File: src/rtl/ud_counter_bank_pkg.sv
// Shared definitions for the up/down counter bank: counting modes latched at load time.
package ud_counter_bank_pkg;

    typedef enum logic {
        MODE_WRAP = 1'b0,
        MODE_SAT  = 1'b1
    } mode_e;

endpackage

File: src/rtl/ud_counter_ch.sv
// One counter channel: count, mode, sticky overflow/underflow.
// Priority per clock: load > (incr & decr) > incr > decr > hold.
module ud_counter_ch
    import ud_counter_bank_pkg::*;
#(
    parameter int SIZE = 5
) (
    input  logic            clk,
    input  logic            rst_n,
    input  logic            ld_this,
    input  logic [SIZE-1:0] ld_val,
    input  logic            ld_mode,
    input  logic            incr,
    input  logic            decr,
    input  logic            clr_stat,
    output logic [SIZE-1:0] q,
    output logic            ovf,
    output logic            unf
);

    localparam logic [SIZE-1:0] MAXV = '1;

    mode_e           mode, mode_next;
    logic [SIZE-1:0] q_next;
    logic            set_ovf, set_unf;

    always_comb begin
        q_next    = q;
        mode_next = mode;
        set_ovf   = 1'b0;
        set_unf   = 1'b0;
        if (ld_this) begin
            q_next    = ld_val;
            mode_next = mode_e'(ld_mode);
        end else if (incr && decr) begin
            q_next = q;
        end else if (incr) begin
            if (q == MAXV) begin
                set_ovf = 1'b1;
                q_next  = (mode == MODE_SAT) ? MAXV : '0;
            end else begin
                q_next = q + 1'b1;
            end
        end else if (decr) begin
            if (q == '0) begin
                set_unf = 1'b1;
                q_next  = (mode == MODE_SAT) ? '0 : MAXV;
            end else begin
                q_next = q - 1'b1;
            end
        end
    end

    // A set event in the same cycle as a clear leaves the sticky bit high.
    always_ff @(posedge clk or negedge rst_n) begin
        if (!rst_n) begin
            q    <= '0;
            mode <= MODE_WRAP;
            ovf  <= 1'b0;
            unf  <= 1'b0;
        end else begin
            q    <= q_next;
            mode <= mode_next;
            ovf  <= set_ovf | (ovf & ~clr_stat);
            unf  <= set_unf | (unf & ~clr_stat);
        end
    end

endmodule

File: src/rtl/ud_counter_bank.sv
// Bank of NCH independent up/down counters with a shared load port
// and per-channel zero/max decode of the registered counts.
module ud_counter_bank
    import ud_counter_bank_pkg::*;
#(
    parameter int SIZE = 5,
    parameter int NCH  = 4,
    parameter int CH_W = (NCH > 1) ? $clog2(NCH) : 1
) (
    input  logic                clk,
    input  logic                rst_n,
    input  logic                ld,
    input  logic [CH_W-1:0]     ld_ch,
    input  logic [SIZE-1:0]     ld_val,
    input  logic                ld_mode,
    input  logic [NCH-1:0]      incr,
    input  logic [NCH-1:0]      decr,
    input  logic [NCH-1:0]      clr_stat,
    output logic [NCH*SIZE-1:0] Q,
    output logic [NCH-1:0]      zero,
    output logic [NCH-1:0]      max,
    output logic [NCH-1:0]      ovf,
    output logic [NCH-1:0]      unf
);

    // Select values at or beyond NCH match no channel, so such loads vanish.
    for (genvar i = 0; i < NCH; i++) begin : g_ch
        localparam logic [CH_W-1:0] CH_IDX = CH_W'(i);

        logic [SIZE-1:0] q_ch;

        ud_counter_ch #(
            .SIZE(SIZE)
        ) u_ch (
            .clk     (clk),
            .rst_n   (rst_n),
            .ld_this (ld && (ld_ch == CH_IDX)),
            .ld_val  (ld_val),
            .ld_mode (ld_mode),
            .incr    (incr[i]),
            .decr    (decr[i]),
            .clr_stat(clr_stat[i]),
            .q       (q_ch),
            .ovf     (ovf[i]),
            .unf     (unf[i])
        );

        assign Q[i*SIZE +: SIZE] = q_ch;
        assign zero[i]           = (q_ch == '0);
        assign max[i]            = (q_ch == '1);
    end

endmodule

File: config.mk
export PLATFORM = ihp-sg13g2
export DESIGN_NAME = ud_counter_bank
export DESIGN_NICKNAME = d
export VERILOG_FILES = /design/src/rtl/ud_counter_bank_pkg.sv /design/src/rtl/ud_counter_ch.sv /design/src/rtl/ud_counter_bank.sv
export SDC_FILE = /design/constraint.sdc
export NUM_CORES = 1
export LEC_CHECK = 0
export ABC_AREA = 1
export ABC_CLOCK_PERIOD_IN_PS = 1640
export BUFFER_PORTS_ARGS = -buffer_cell sg13g2_buf_2
export CORE_AREA = 35 35 130 152
export DETAILED_ROUTE_END_ITERATION = 10
export DIE_AREA = 0 0 165 187
export SETUP_SLACK_MARGIN = 0.2
export SYNTH_ARGS = -nofsm -noshare
export SYNTH_HDL_FRONTEND = slang
export SYNTH_SLANG_ARGS = --single-unit
File: constraint.sdc
create_clock -name clk -period 1.64 [get_ports clk]
set_input_delay 0.328 -clock clk [delete_from_list [all_inputs] [get_ports clk]]
set_output_delay 0.328 -clock clk [all_outputs]
set_load 0.05 [all_outputs]
# Yosys cells after proc, flatten, opt, wreduce, memory -nomap -nowiden
# Cells that the tools add are included.
word_totals:
  reg_bits: 32
  out_inout_bits: 36
  inputBits: 23
op_classes:
  eq_ne: 11
  n_addsub: 8
  bitwise: 20
  n_reduce_logical: 21
  n_mux: 68
ops:
  columns: ["operator", "count"]
  rows:
  - ["5-bit two-way mux", 32]
  - ["1-bit two-way mux", 36]
  - ["5-bit by 1-bit adder with 5-bit output (second input constant)", 4]
  - ["5-bit equality test (second input constant)", 4]
  - ["5-bit zero test", 4]
  - ["5-bit by 1-bit subtractor with 5-bit output (second input constant)", 4]
  - ["3-bit nonzero test", 4]
  - ["1-bit bitwise AND", 8]
  - ["1-bit logical AND", 8]
  - ["2-bit by 1-bit != test with 1-bit output (second input constant)", 4]
  - ["1-bit bitwise OR", 8]
  - ["2-bit AND reduction", 4]
  - ["2-bit equality test (second input constant)", 2]
  - ["1-bit NOT", 4]
  - ["2-bit by 1-bit equality test with 1-bit output (second input constant)", 1]
  - ["2-bit zero test", 1]

# Depth between registers and ports, before layout
# Gate-level depths: netlist of run 1.
logic_depth:
  word_depth: 7
  ltp_mapped: 10
  depth_no_buf: 10

# By module
# A second synthesis of run 1 with hierarchy kept.
unflattened:
  cells_unflattened: 406
  area_unflattened_um2: 4751.9
modules_own_cells:
  columns: ["mod", "seq_area_each_um2", "instances", "area_per_inst_um2", "cells_each"]
  rows:
  - ["ud_counter_ch at g_ch[0].u_ch ...", 391.9, 3, 1083.2, 92]
  - ["ud_counter_ch at g_ch[3].u_ch", 391.9, 1, 1123.1, 91]
  - ["ud_counter_bank", 0.0, 1, 379.2, 39]

# Worst setup path after synthesis of run 1
# No wires, ideal clock.
synth_path:
  kind: "register to register"
  startpoint: "register g_ch[3].u_ch.q[0]"
  endpoint: "register g_ch[3].u_ch.q[0]"
  period_less_slack_ns: 1.355
  path_stages_with_launch: 11
  setup_slack_ns: 0.285
  t_arrival_ns: 1.231
  path_cell_list: "dfrbpq_1 > nand2_2 > inv_1 > nand3_1 > nor2_2 > nand2_2 > nand2_1 > nand2_1 > nand2_1 > nand2_1 > a21oi_1"
synth_between:
  elab_cells_between_ends: 10
synth_lines:
  columns: ["item", "line_no", "rtl"]
  rows:
  - ["start, declared", "ud_counter_ch.sv:16", "output logic [SIZE-1:0] q,"]
  - ["start signal, assigned", "ud_counter_ch.sv:62", "q <= q_next;"]
  - ["5-bit equality test", null, null]
  - ["via max[3]", "ud_counter_bank.sv:21", "output logic [NCH-1:0] max,"]
  - ["5-bit two-way mux", "ud_counter_ch.sv:38", "if (q == MAXV) begin"]
  - ["5-bit two-way mux", "ud_counter_ch.sv:37", "end else if (incr) begin"]
  - ["5-bit two-way mux", "ud_counter_ch.sv:35", "end else if (incr && decr) begin"]
  - ["5-bit two-way mux", "ud_counter_ch.sv:32", "if (ld_this) begin"]
# The timed path passes the listed nets, and every way through them passes these cells. The select of a mux whose other input is x is not followed.
# A chain may end at the register's enable or synchronous reset.

# Final worst setup path of run 1
layout_path:
  startpoint: "register g_ch[2].u_ch.q[1]"
  endpoint: "output max[2]"
layout_between:
  elab_chain_len: 1
layout_rtl:
  columns: ["item", "line_no", "rtl"]
  rows:
  - ["start, declared", "ud_counter_ch.sv:16", null]
  - ["start signal, assigned", "ud_counter_ch.sv:62", null]
  - ["5-bit equality test", "ud_counter_bank.sv:50", "assign max[i] = (q_ch == '1);"]
  - ["end, declared", "ud_counter_bank.sv:21", null]
# Every way passes these cells.

==> flow_summary.toml, run 1 <==
[power_and_ir_drop]
switchingPower_mw = 1.12
power.static_leakage_nw = 371
intPower_mw = 1.88
power_density_nw_per_um2 = 595
switching_share = 0.373
pwr-share-clk = 0.124
power.sequential.fraction = 0.482
vdd_ir_max_mv = 7.34
share_of_total_power_in_combinational_logic = 0.394

[timing]
clock.fmax_mhz = 723
final_period_minus_worst_setup_slack_ns = 1.38
hold_slack_ns = 0.255
min_period_over_period = 0.844
timing.setup.tns_ns = 0
number_of_max_fanout_violations_in_the_final_report = 0
fin_ws_ns = 0.257
timing.final.hold_violations = 0
maxSlewViolCount = 0
fin_worst_skew_ns = 0.00264
tightestPinTransition_ns = 0.335
slew-limit-headroom = 0.866
timing.final.setup_violations = 0
rsz0062_at_grt = "yes"

[worst_hold_path]
min-delay-path-class = "input port to flip-flop"

[place]
dp_worst_setup_slack_ns = 0.354
place.detailed.hpwl_um = 8520
placement.io_buffers = 58
place.gp.congestion = 0.515

[clock_tree]
htree_levels = 3
cts_num_sinks = 32
worst_setup_hold_path_clk_slew_ns = 0.04
max-clock-path-buffers = 2
worst_skew_pair.late_latency_ns = 0.22
cts-buffers-inserted = 9
clockRootBuffer = "sg13g2_buf_4"
tritoncts = "done"

[setup_path]
crit_slowest_cell = "sg13g2_dfrbpq_1"
crit_path_max_fanout = 4
timing.critical_path.arrival_ns = 1.06
critical_path_required_time_ns = 1.31
crit_path_start_kind = "flip-flop"
critPathCaptureType = "primary output"
crit_chain = "nand2_2 > inv_1 > nand3_1 > nor2_2 > buf_4"
setup.worst_path.class = "flip-flop to primary output"
slowest_delay_ns = 0.24

[synth]
postSynthCellCount = 351
postSynthNetCount = 374
synth.ff_latch_count = 32
yosys.cell_types.count = 22
synthesis.area_per_instance_um2 = 12.1
post_synthesis_instance_area_um2 = 4230
ys_warn_count = 1
synth-seq-area-share = 0.371

[cells_and_area]
area_overhead_of_the_layout_relative_to_synthesis_pct = 19.3
final_layout_size_suffix_gt1_frac = 0.239
nNetsFinal = 460
antenna_cells = 0

[floorplanning]
num_io_pins = 59
tap_cells = 0
row_count = 30
die_h_um = 187
floorplan.die_area_um2 = 30900
design.core.area_um2 = 10700
dieWidth_um = 165
initial_utilization = 0.395

[global_routing]
grt_start_max_net_pins = 9
grt_overflow_total = 0
number_of_antenna_violations_at_the_first_check_in_global_routing = 0
grt_pass1_vias = 2543
track_usage = 0.0458
grt_pass1_wl_um = 15800

[routing]
detailroute.wirelength.metal4_um = 383
drt-initial-drc-count = 178
drt_first_pass_iters = 4
via_per_inst = 5.89
drt-total-wl_um = 10500
avgRoutedWirePerCell_um = 24.1
route.metal3.wl_um = 4680
via_count = 2563
drt-metal2-wl_um = 5410
ant_nets = 0
drc = 0

[run]
max_cap_viol_count = 0

[run_status]
outcome = "finished, final reports clean"
power by group through the flow:
stage                     clock network [mW]  registers (mW)  logic [mW]
final                                  0.373            1.45        1.18
after global routing                   0.416            1.47        1.30
after CTS                              0.380            1.44        1.17
after detailed placement                   0            1.45        1.16
after global placement                     0            1.45        1.15
after floorplan                            0            1.67       0.579
critical path, delay by kind of cell, from the launching register on:
family / cells / cell delay (ns)
buffers and inverters: 2 / 0.21
flip-flops: 1 / 0.24
AND/OR/NAND/NOR: 3 / 0.39
per-layer routing:
metal,global-route usage,share of wire
Metal2,0.111,0.52
Metal3,0.0762,0.45
Metal4,0,0.037
Metal5,0,0.0017
through the flow:
| step | utilization | instance area [um2] | power [mW] | cells |
|---|---|---|---|---|
| finish | 0.471 | 5050 | 3.01 | 435 |
| global route | 0.471 | 5050 | 3.19 | 435 |
| CTS | 0.458 | 4910 | 2.99 | 419 |
| detailed placement | 0.443 | 4750 | 2.61 | 408 |
| global placement | 0.443 | 4750 | 2.60 | 408 |
| floorplan | - | 4230 | 2.25 | 351 |
worst paths after layout:
path                                   start                 to  slack (ns)  cells past startpoint
min in group asynchronous              rst_n  g_ch[2].u_ch.q[3]        0.34                      1
max reg2reg                g_ch[2].u_ch.q[1]  g_ch[2].u_ch.q[1]        0.31                     10
max                        g_ch[2].u_ch.q[1]             max[2]        0.26                      5
max in group asynchronous              rst_n  g_ch[1].u_ch.q[1]        1.02                      2
min reg2reg                 g_ch[3].u_ch.unf   g_ch[3].u_ch.unf        0.29                      2
min                              clr_stat[3]   g_ch[3].u_ch.unf        0.26                      2
flip-flops by register name, indices dropped and copies added (netlist names):
| name | cells |
|---|---|
| g_ch.u_ch.mode | 4 |
| g_ch.u_ch.unf | 4 |
| g_ch.u_ch.ovf | 4 |
| g_ch.u_ch.q | 20 |
layout make-up:
| cell class | instances | area (um2) |
|---|---|---|
| clock buffers | 9 | 131 |
| fillers | 712 | 5670 |
| inverters | 53 | 294 |
| multi-input cells | 255 | 2290 |
| flip-flops and latches | 32 | 1570 |
| repair buffers | 86 | 762 |
kinds of logic after synthesis:
group,after synthesis,synth area share
flip-flops,32,0.371
AND/OR/NAND/NOR,168,0.341
XOR/XNOR,8,0.0274
AO/OA/AOI/OAI,79,0.172
buffers and inverters,64,0.0883
cells in the final DEF, fill, tap and decap left out:
cell type         n
sg13g2_nand2_1   61
sg13g2_buf_2     52
sg13g2_inv_1     50
sg13g2_a21oi_1   46
sg13g2_nand3_1   30
sg13g2_nor2_1    29
sg13g2_dfrbpq_1  29
sg13g2_o21ai_1   28
sg13g2_buf_1     28
sg13g2_nand2_2   15
sg13g2_buf_4     15
sg13g2_nor2_2    12
sg13g2_xnor2_1    8
sg13g2_nor3_1     5
sg13g2_nor4_1     4
sg13g2_a22oi_1    4
sg13g2_inv_2      3
sg13g2_nor3_2     3
sg13g2_nor2b_1    3
sg13g2_and2_1     3
sg13g2_dfrbpq_2   3
sg13g2_nand2b_1   1
sg13g2_a21oi_2    1
sg13g2_nand3b_1   1
sg13g2_nand4_1    1
cells in the mapped netlist:
| library cell | count | area share |
|---|---|---|
| sg13g2_nand2b_1 | 1 | 0.0021 |
| sg13g2_a21oi_2 | 1 | 0.0034 |
| sg13g2_a22oi_1 | 4 | 0.010 |
| sg13g2_nand3_1 | 30 | 0.064 |
| sg13g2_buf_1 | 11 | 0.019 |
| sg13g2_inv_1 | 50 | 0.064 |
| sg13g2_nor3_2 | 3 | 0.012 |
| sg13g2_and2_1 | 3 | 0.0064 |
| sg13g2_nor2b_1 | 3 | 0.0064 |
| sg13g2_dfrbpq_1 | 32 | 0.37 |
| sg13g2_inv_2 | 3 | 0.0051 |
| sg13g2_nor3_1 | 5 | 0.011 |
| sg13g2_nand2_1 | 61 | 0.10 |
| sg13g2_nand4_1 | 1 | 0.0026 |
| sg13g2_nor2_1 | 29 | 0.050 |
| sg13g2_xnor2_1 | 8 | 0.027 |
| sg13g2_nand2_2 | 15 | 0.039 |
| sg13g2_nand3b_1 | 1 | 0.0030 |
| sg13g2_nor4_1 | 4 | 0.010 |
| sg13g2_a21oi_1 | 46 | 0.099 |
| sg13g2_o21ai_1 | 28 | 0.060 |
| sg13g2_nor2_2 | 12 | 0.031 |
timing repair:
action | in CTS | in global routing
endpoints found under the setup margin | 3 | 7
setup buffers | 2 | 16
pin swaps | 1 | 6
hold buffers | 0 | 0
endpoints found under the hold margin | 0 | 0
cloned | 0 | 0
gates resized for setup | 2 | 7
(Power assumes the default switching activity.)
==> run 2: changes to the inputs <==
- ABC_CLOCK_PERIOD_IN_PS: 1640 -> 1400
- clock period: 1.64 -> 1.4 ns (I/O delays scaled with it)
==> flow_summary.toml, run 2 (synthesized netlist as in run 1, its figures left out) <==
[run_status]
outcome = "finished, final reports clean"

[clock_tree]
tritoncts = "done"
htree_levels = 3
cts_num_sinks = 32
cts-buffers-inserted = 9
worst_setup_hold_path_clk_slew_ns = 0.04
cts-hold-fix-buffers = 0
clockRootBuffer = "sg13g2_buf_4"
max-clock-path-buffers = 2
worst_skew_pair.late_latency_ns = 0.22

[floorplanning]
die_h_um = 187
dieWidth_um = 165
design.core.area_um2 = 10700
initial_utilization = 0.395
floorplan.die_area_um2 = 30900
num_io_pins = 59
row_count = 30
tap_cells = 0

[timing]
final_period_minus_worst_setup_slack_ns = 1.22
tightestPinTransition_ns = 0.260
clock.fmax_mhz = 818
min_period_over_period = 0.874
fin_ws_ns = 0.177
hold_slack_ns = 0.202
slew-limit-headroom = 0.896
fin_worst_skew_ns = 0.00630
number_of_max_fanout_violations_in_the_final_report = 0
timing.final.hold_violations = 0
timing.setup.tns_ns = 0
timing.final.setup_violations = 0
maxSlewViolCount = 0
rsz0062_at_grt = "yes"

[cells_and_area]
post-route-util = 0.508
layout.cells.most_common = "sg13g2_buf_1"
instances_no_fill = 468
mostFrequentLayoutCells = "sg13g2_buf_1 (57), sg13g2_nand2_1 (55), sg13g2_buf_2 (54)"
antenna_cells = 0
largest_register_ffs = 20
nNetsFinal = 487
largest-register = "g_ch.u_ch.q"
final_layout_size_suffix_gt1_frac = 0.288
non_filler_cell_area_final_um2 = 5440
area_overhead_of_the_layout_relative_to_synthesis_pct = 28.6

[setup_path]
crit_slowest_cell = "sg13g2_dfrbpq_2"
crit_path_start_kind = "flip-flop"
crit_path_max_fanout = 4
setup.worst_path.class = "flip-flop to primary output"
setup.reg_to_reg.worst_slack_ns = 0.22
crit_chain = "nand2_2 > inv_2 > nand3_1 > nor2_2 > buf_8"
r2r-start = "g_ch[1].u_ch.q[0]"
critPathCaptureType = "primary output"
critical_path.n_buffers_inverters = 2
timing.critical_path.arrival_ns = 0.94
slowest_delay_ns = 0.21
timing.critical_path.max_delay_family = "simple AND/OR/NAND/NOR gates"
r2r_worst_path_depth = 9
critical_path_required_time_ns = 1.12
r2r_end = "g_ch[1].u_ch.q[1]"

[global_routing]
grt_overflow_total = 0
track_usage = 0.0484
grt_pass1_wl_um = 16600
grt_start_max_net_pins = 9
grt_pass1_vias = 2609
number_of_antenna_violations_at_the_first_check_in_global_routing = 0

[power_and_ir_drop]
power_density_nw_per_um2 = 690
switchingPower_mw = 1.39
intPower_mw = 2.36
switching_share = 0.371
share_of_total_power_in_combinational_logic = 0.408
post-layout-total-power_mw = 3.76
pwr-share-clk = 0.135
power.static_leakage_nw = 351
power.sequential.fraction = 0.457
vdd_ir_max_mv = 6.40

[place]
place.gp.congestion = 0.515
detailed_place.area_um2 = 4800
placement.io_buffers = 58
dp_worst_setup_slack_ns = 0.176
place.detailed.instances = 409
place.detailed.hpwl_um = 8700

[routing]
via_per_inst = 5.68
via_count = 2656
drt-total-wl_um = 11100
drt-initial-drc-count = 129
avgRoutedWirePerCell_um = 23.8
drt_first_pass_iters = 4
drc = 0
ant_nets = 0

[run]
max_cap_viol_count = 0

[worst_hold_path]
hold_path_cell_cnt = 2
worst_hold_path_ep = "g_ch[3].u_ch.ovf"
min-delay-path-class = "input port to flip-flop"
min_from = "clr_stat[3]"
-- run 2: cell types whose count changed in the layout (fill, tap and decap cells not counted), sizes merged --
cell and change:
buf +33
-- run 2: what timing repair did --
action	4_1_cts	5_1_grt
endpoints found under the setup margin	8	22
setup buffers	21	23
resized for setup	13	14
pin swaps	11	16
endpoints found under the hold margin	0	0
cloned	0	0
-- run 2: power groups by stage --
stage	clock [mW]	sequential (mW)	combinational, mW
after floorplan	0	2.00	0.687
after global placement	0	1.73	1.35
after detailed placement	0	1.73	1.36
after CTS	0.518	1.71	1.44
after global routing	0.560	1.75	1.67
final	0.508	1.72	1.53
-- run 2: worst max path at each step --
stage                     slack [ns]                 to  cells after the start         startpoint
after floorplan                 0.15  g_ch[1].u_ch.q[0]                      9  g_ch[1].u_ch.q[0]
after global placement          0.21  g_ch[0].u_ch.q[1]                      8                 ld
after detailed placement        0.18  g_ch[0].u_ch.q[1]                      8                 ld
after CTS                       0.20            zero[3]                      4  g_ch[3].u_ch.q[0]
after global routing            0.11             max[2]                      5  g_ch[2].u_ch.q[1]
final                           0.18             max[1]                      5  g_ch[1].u_ch.q[0]
-- run 2: layout make-up --
type | instances | area (um2)
clock buffer | 15 | 174
fill | 691 | 5280
inverter | 53 | 307
multi-input combinational | 255 | 2320
sequential | 32 | 1600
timing repair buffer | 113 | 1050
-- run 2: routing by layer --
metal   wire [um]  GRT usage  up-vias
Metal1          -          -     1399
Metal2       6120      0.126     1193
Metal3       4660     0.0732       64
Metal4        339   0.000147        0
Metal5          0          0        -
-- run 2: worst register-to-register path: stages (launching register included) --
cell and delay (ns):
sg13g2_dfrbpq_2 0.21, sg13g2_nand2_2 0.08, sg13g2_inv_2 0.04, sg13g2_nand3_1 0.16
sg13g2_nor2_2 0.12, sg13g2_buf_1 0.13, sg13g2_a21oi_1 0.11, sg13g2_nand2b_1 0.06
sg13g2_nand3_1 0.08, sg13g2_a21oi_1 0.08
==> run 3: changes to the inputs <==
- CTS_BUF_LIST: unset -> sg13g2_buf_2
==> flow_summary.toml, run 3 (synthesized netlist as in run 1, its figures left out) <==
[cells_and_area]
fillers = 684
area_overhead_of_the_layout_relative_to_synthesis_pct = 31.8
antenna_cells = 0
mostFrequentLayoutCells = "sg13g2_buf_2 (70), sg13g2_buf_1 (69), sg13g2_nand2_1 (52)"
layout.cells.most_common = "sg13g2_buf_2"
largest_register_ffs = 20
final_layout_size_suffix_gt1_frac = 0.308
largest-register = "g_ch.u_ch.q"
nNetsFinal = 506
post-route-util = 0.520

[timing]
tightestPinTransition_ns = 0.233
timing.setup.tns_ns = 0
slew-limit-headroom = 0.907
timing.final.hold_violations = 0
maxSlewViolCount = 0
min_period_over_period = 0.893
rsz0062_at_grt = "yes"
final_period_minus_worst_setup_slack_ns = 1.25
number_of_max_fanout_violations_in_the_final_report = 0
fin_ws_ns = 0.149
fin_worst_skew_ns = 0.0106
timing.final.setup_violations = 0
clock.fmax_mhz = 799

[routing]
via_count = 2821
drc = 0
drt-total-wl_um = 11800
via_per_inst = 5.79
avgRoutedWirePerCell_um = 24.1
ant_nets = 0
drt-initial-drc-count = 142
drt_first_pass_iters = 4

[clock_tree]
worst_skew_pair.late_latency_ns = 0.24
htree_levels = 3
tritoncts = "done"
worst_setup_hold_path_clk_slew_ns = 0.06
cts_num_sinks = 32
clockRootBuffer = "sg13g2_buf_2"
max-clock-path-buffers = 2
cts-buffers-inserted = 9

[power_and_ir_drop]
power.sequential.fraction = 0.456
pwr-share-clk = 0.113
power.static_leakage_nw = 343
switchingPower_mw = 1.43
switching_share = 0.381
vdd_ir_max_mv = 8.07
post-layout-total-power_mw = 3.77
share_of_total_power_in_combinational_logic = 0.431
power_density_nw_per_um2 = 676
intPower_mw = 2.33

[setup_path]
crit_slowest_cell = "sg13g2_dfrbpq_2"
setup.worst_path.class = "flip-flop to flip-flop"
critical_path_required_time_ns = 1.51
crit_path_start_kind = "flip-flop"
path_common_cell = "sg13g2_buf_1"
crit_path_max_fanout = 3
slowest_delay_ns = 0.21
critPathCaptureType = "flip-flop"
timing.critical_path.arrival_ns = 1.36
critical_path.n_buffers_inverters = 9
timing.critical_path.max_delay_family = "buffers and inverters"
crit_chain = "nand2_2 > inv_2 > buf_1 > buf_1 > buf_1 > buf_1 > buf_1 > buf_1 > buf_1 > buf_1 > nor2_1 > nand3b_1 > nand3_1 > a21oi_1"

[global_routing]
number_of_antenna_violations_at_the_first_check_in_global_routing = 0
track_usage = 0.0495
grt_pass1_wl_um = 17000
grt_overflow_total = 0
grt_pass1_vias = 2645
grt_start_max_net_pins = 9

[floorplanning]
row_count = 30
floorplan.die_area_um2 = 30900
dieWidth_um = 165
initial_utilization = 0.395
tap_cells = 0
die_h_um = 187
design.core.area_um2 = 10700
num_io_pins = 59

[place]
placement.io_buffers = 58
place.detailed.hpwl_um = 8700
place.gp.congestion = 0.515
dp_worst_setup_slack_ns = 0.176

[run_status]
outcome = "finished, final reports clean"

[worst_hold_path]
min-delay-path-class = "input port to flip-flop"

[run]
max_cap_viol_count = 0
-- run 3: changes by cell type in the layout (fill, tap and decap cells not counted), moves of 2 or more --
cell            previous run  this run
sg13g2_inv_2              10        12
sg13g2_buf_1              57        69
sg13g2_buf_2              54        70
sg13g2_nand2_2            21        24
sg13g2_nand2_1            55        52
sg13g2_inv_1              43        41
sg13g2_buf_4               9         0
-- run 3: area by class of cell --
type,count,area (um2),area share
multi-input cells,255,2340,0.420
flip-flops and latches,32,1600,0.286
repair buffers,132,1190,0.213
inverters,53,310,0.0556
clock buffers,15,136,0.0244
-- run 3: power groups by stage --
stage / combinational [mW] / clock, mW / sequential, mW
2_1_floorplan: 0.687 / 0 / 2.00
3_5_place_dp: 1.36 / 0 / 1.73
4_1_cts: 1.49 / 0.434 / 1.70
6_report: 1.62 / 0.425 / 1.72
3_3_place_gp: 1.35 / 0 / 1.73
5_1_grt: 1.77 / 0.477 / 1.74
-- run 3: path summary, 6_finish.rpt --
| kind | start | end | slack [ns] | cells after the start |
|---|---|---|---|---|
| setup / recovery | g_ch[2].u_ch.q[0] | g_ch[2].u_ch.q[1] | 0.15 | 14 |
| hold / removal | clr_stat[0] | g_ch[0].u_ch.unf | 0.18 | 2 |
| setup reg to reg | g_ch[2].u_ch.q[0] | g_ch[2].u_ch.q[1] | 0.15 | 14 |
| hold reg to reg | g_ch[3].u_ch.ovf | g_ch[3].u_ch.ovf | 0.29 | 2 |
| max in group asynchronous | rst_n | g_ch[3].u_ch.unf | 0.80 | 2 |
| min in group asynchronous | rst_n | g_ch[3].u_ch.q[2] | 0.29 | 1 |
-- run 3: timing repair --
action                                  in CTS  in global routing
endpoints found under the setup margin       8                 24
hold buffers                                 0                  0
pin swaps                                   13                 21
setup buffers                               33                 30
gates resized for setup                     15                 21
-- run 3: routing by layer --
metal   vias to the layer above  wire length (um)  GRT usage
Metal1                     1431                 -          -
Metal5                        -                 0          0
Metal3                      112              4760     0.0725
Metal2                     1278              6420      0.132
Metal4                        0               580          0
-- run 3: through the flow --
step,instances,hold slack [ns],area [um2]
finish,487,0.178,5580
global route,487,0.140,5580
CTS,457,0.163,5290
floorplan,351,0.267,4280
global placement,409,0.281,4800
detailed placement,409,0.283,4800
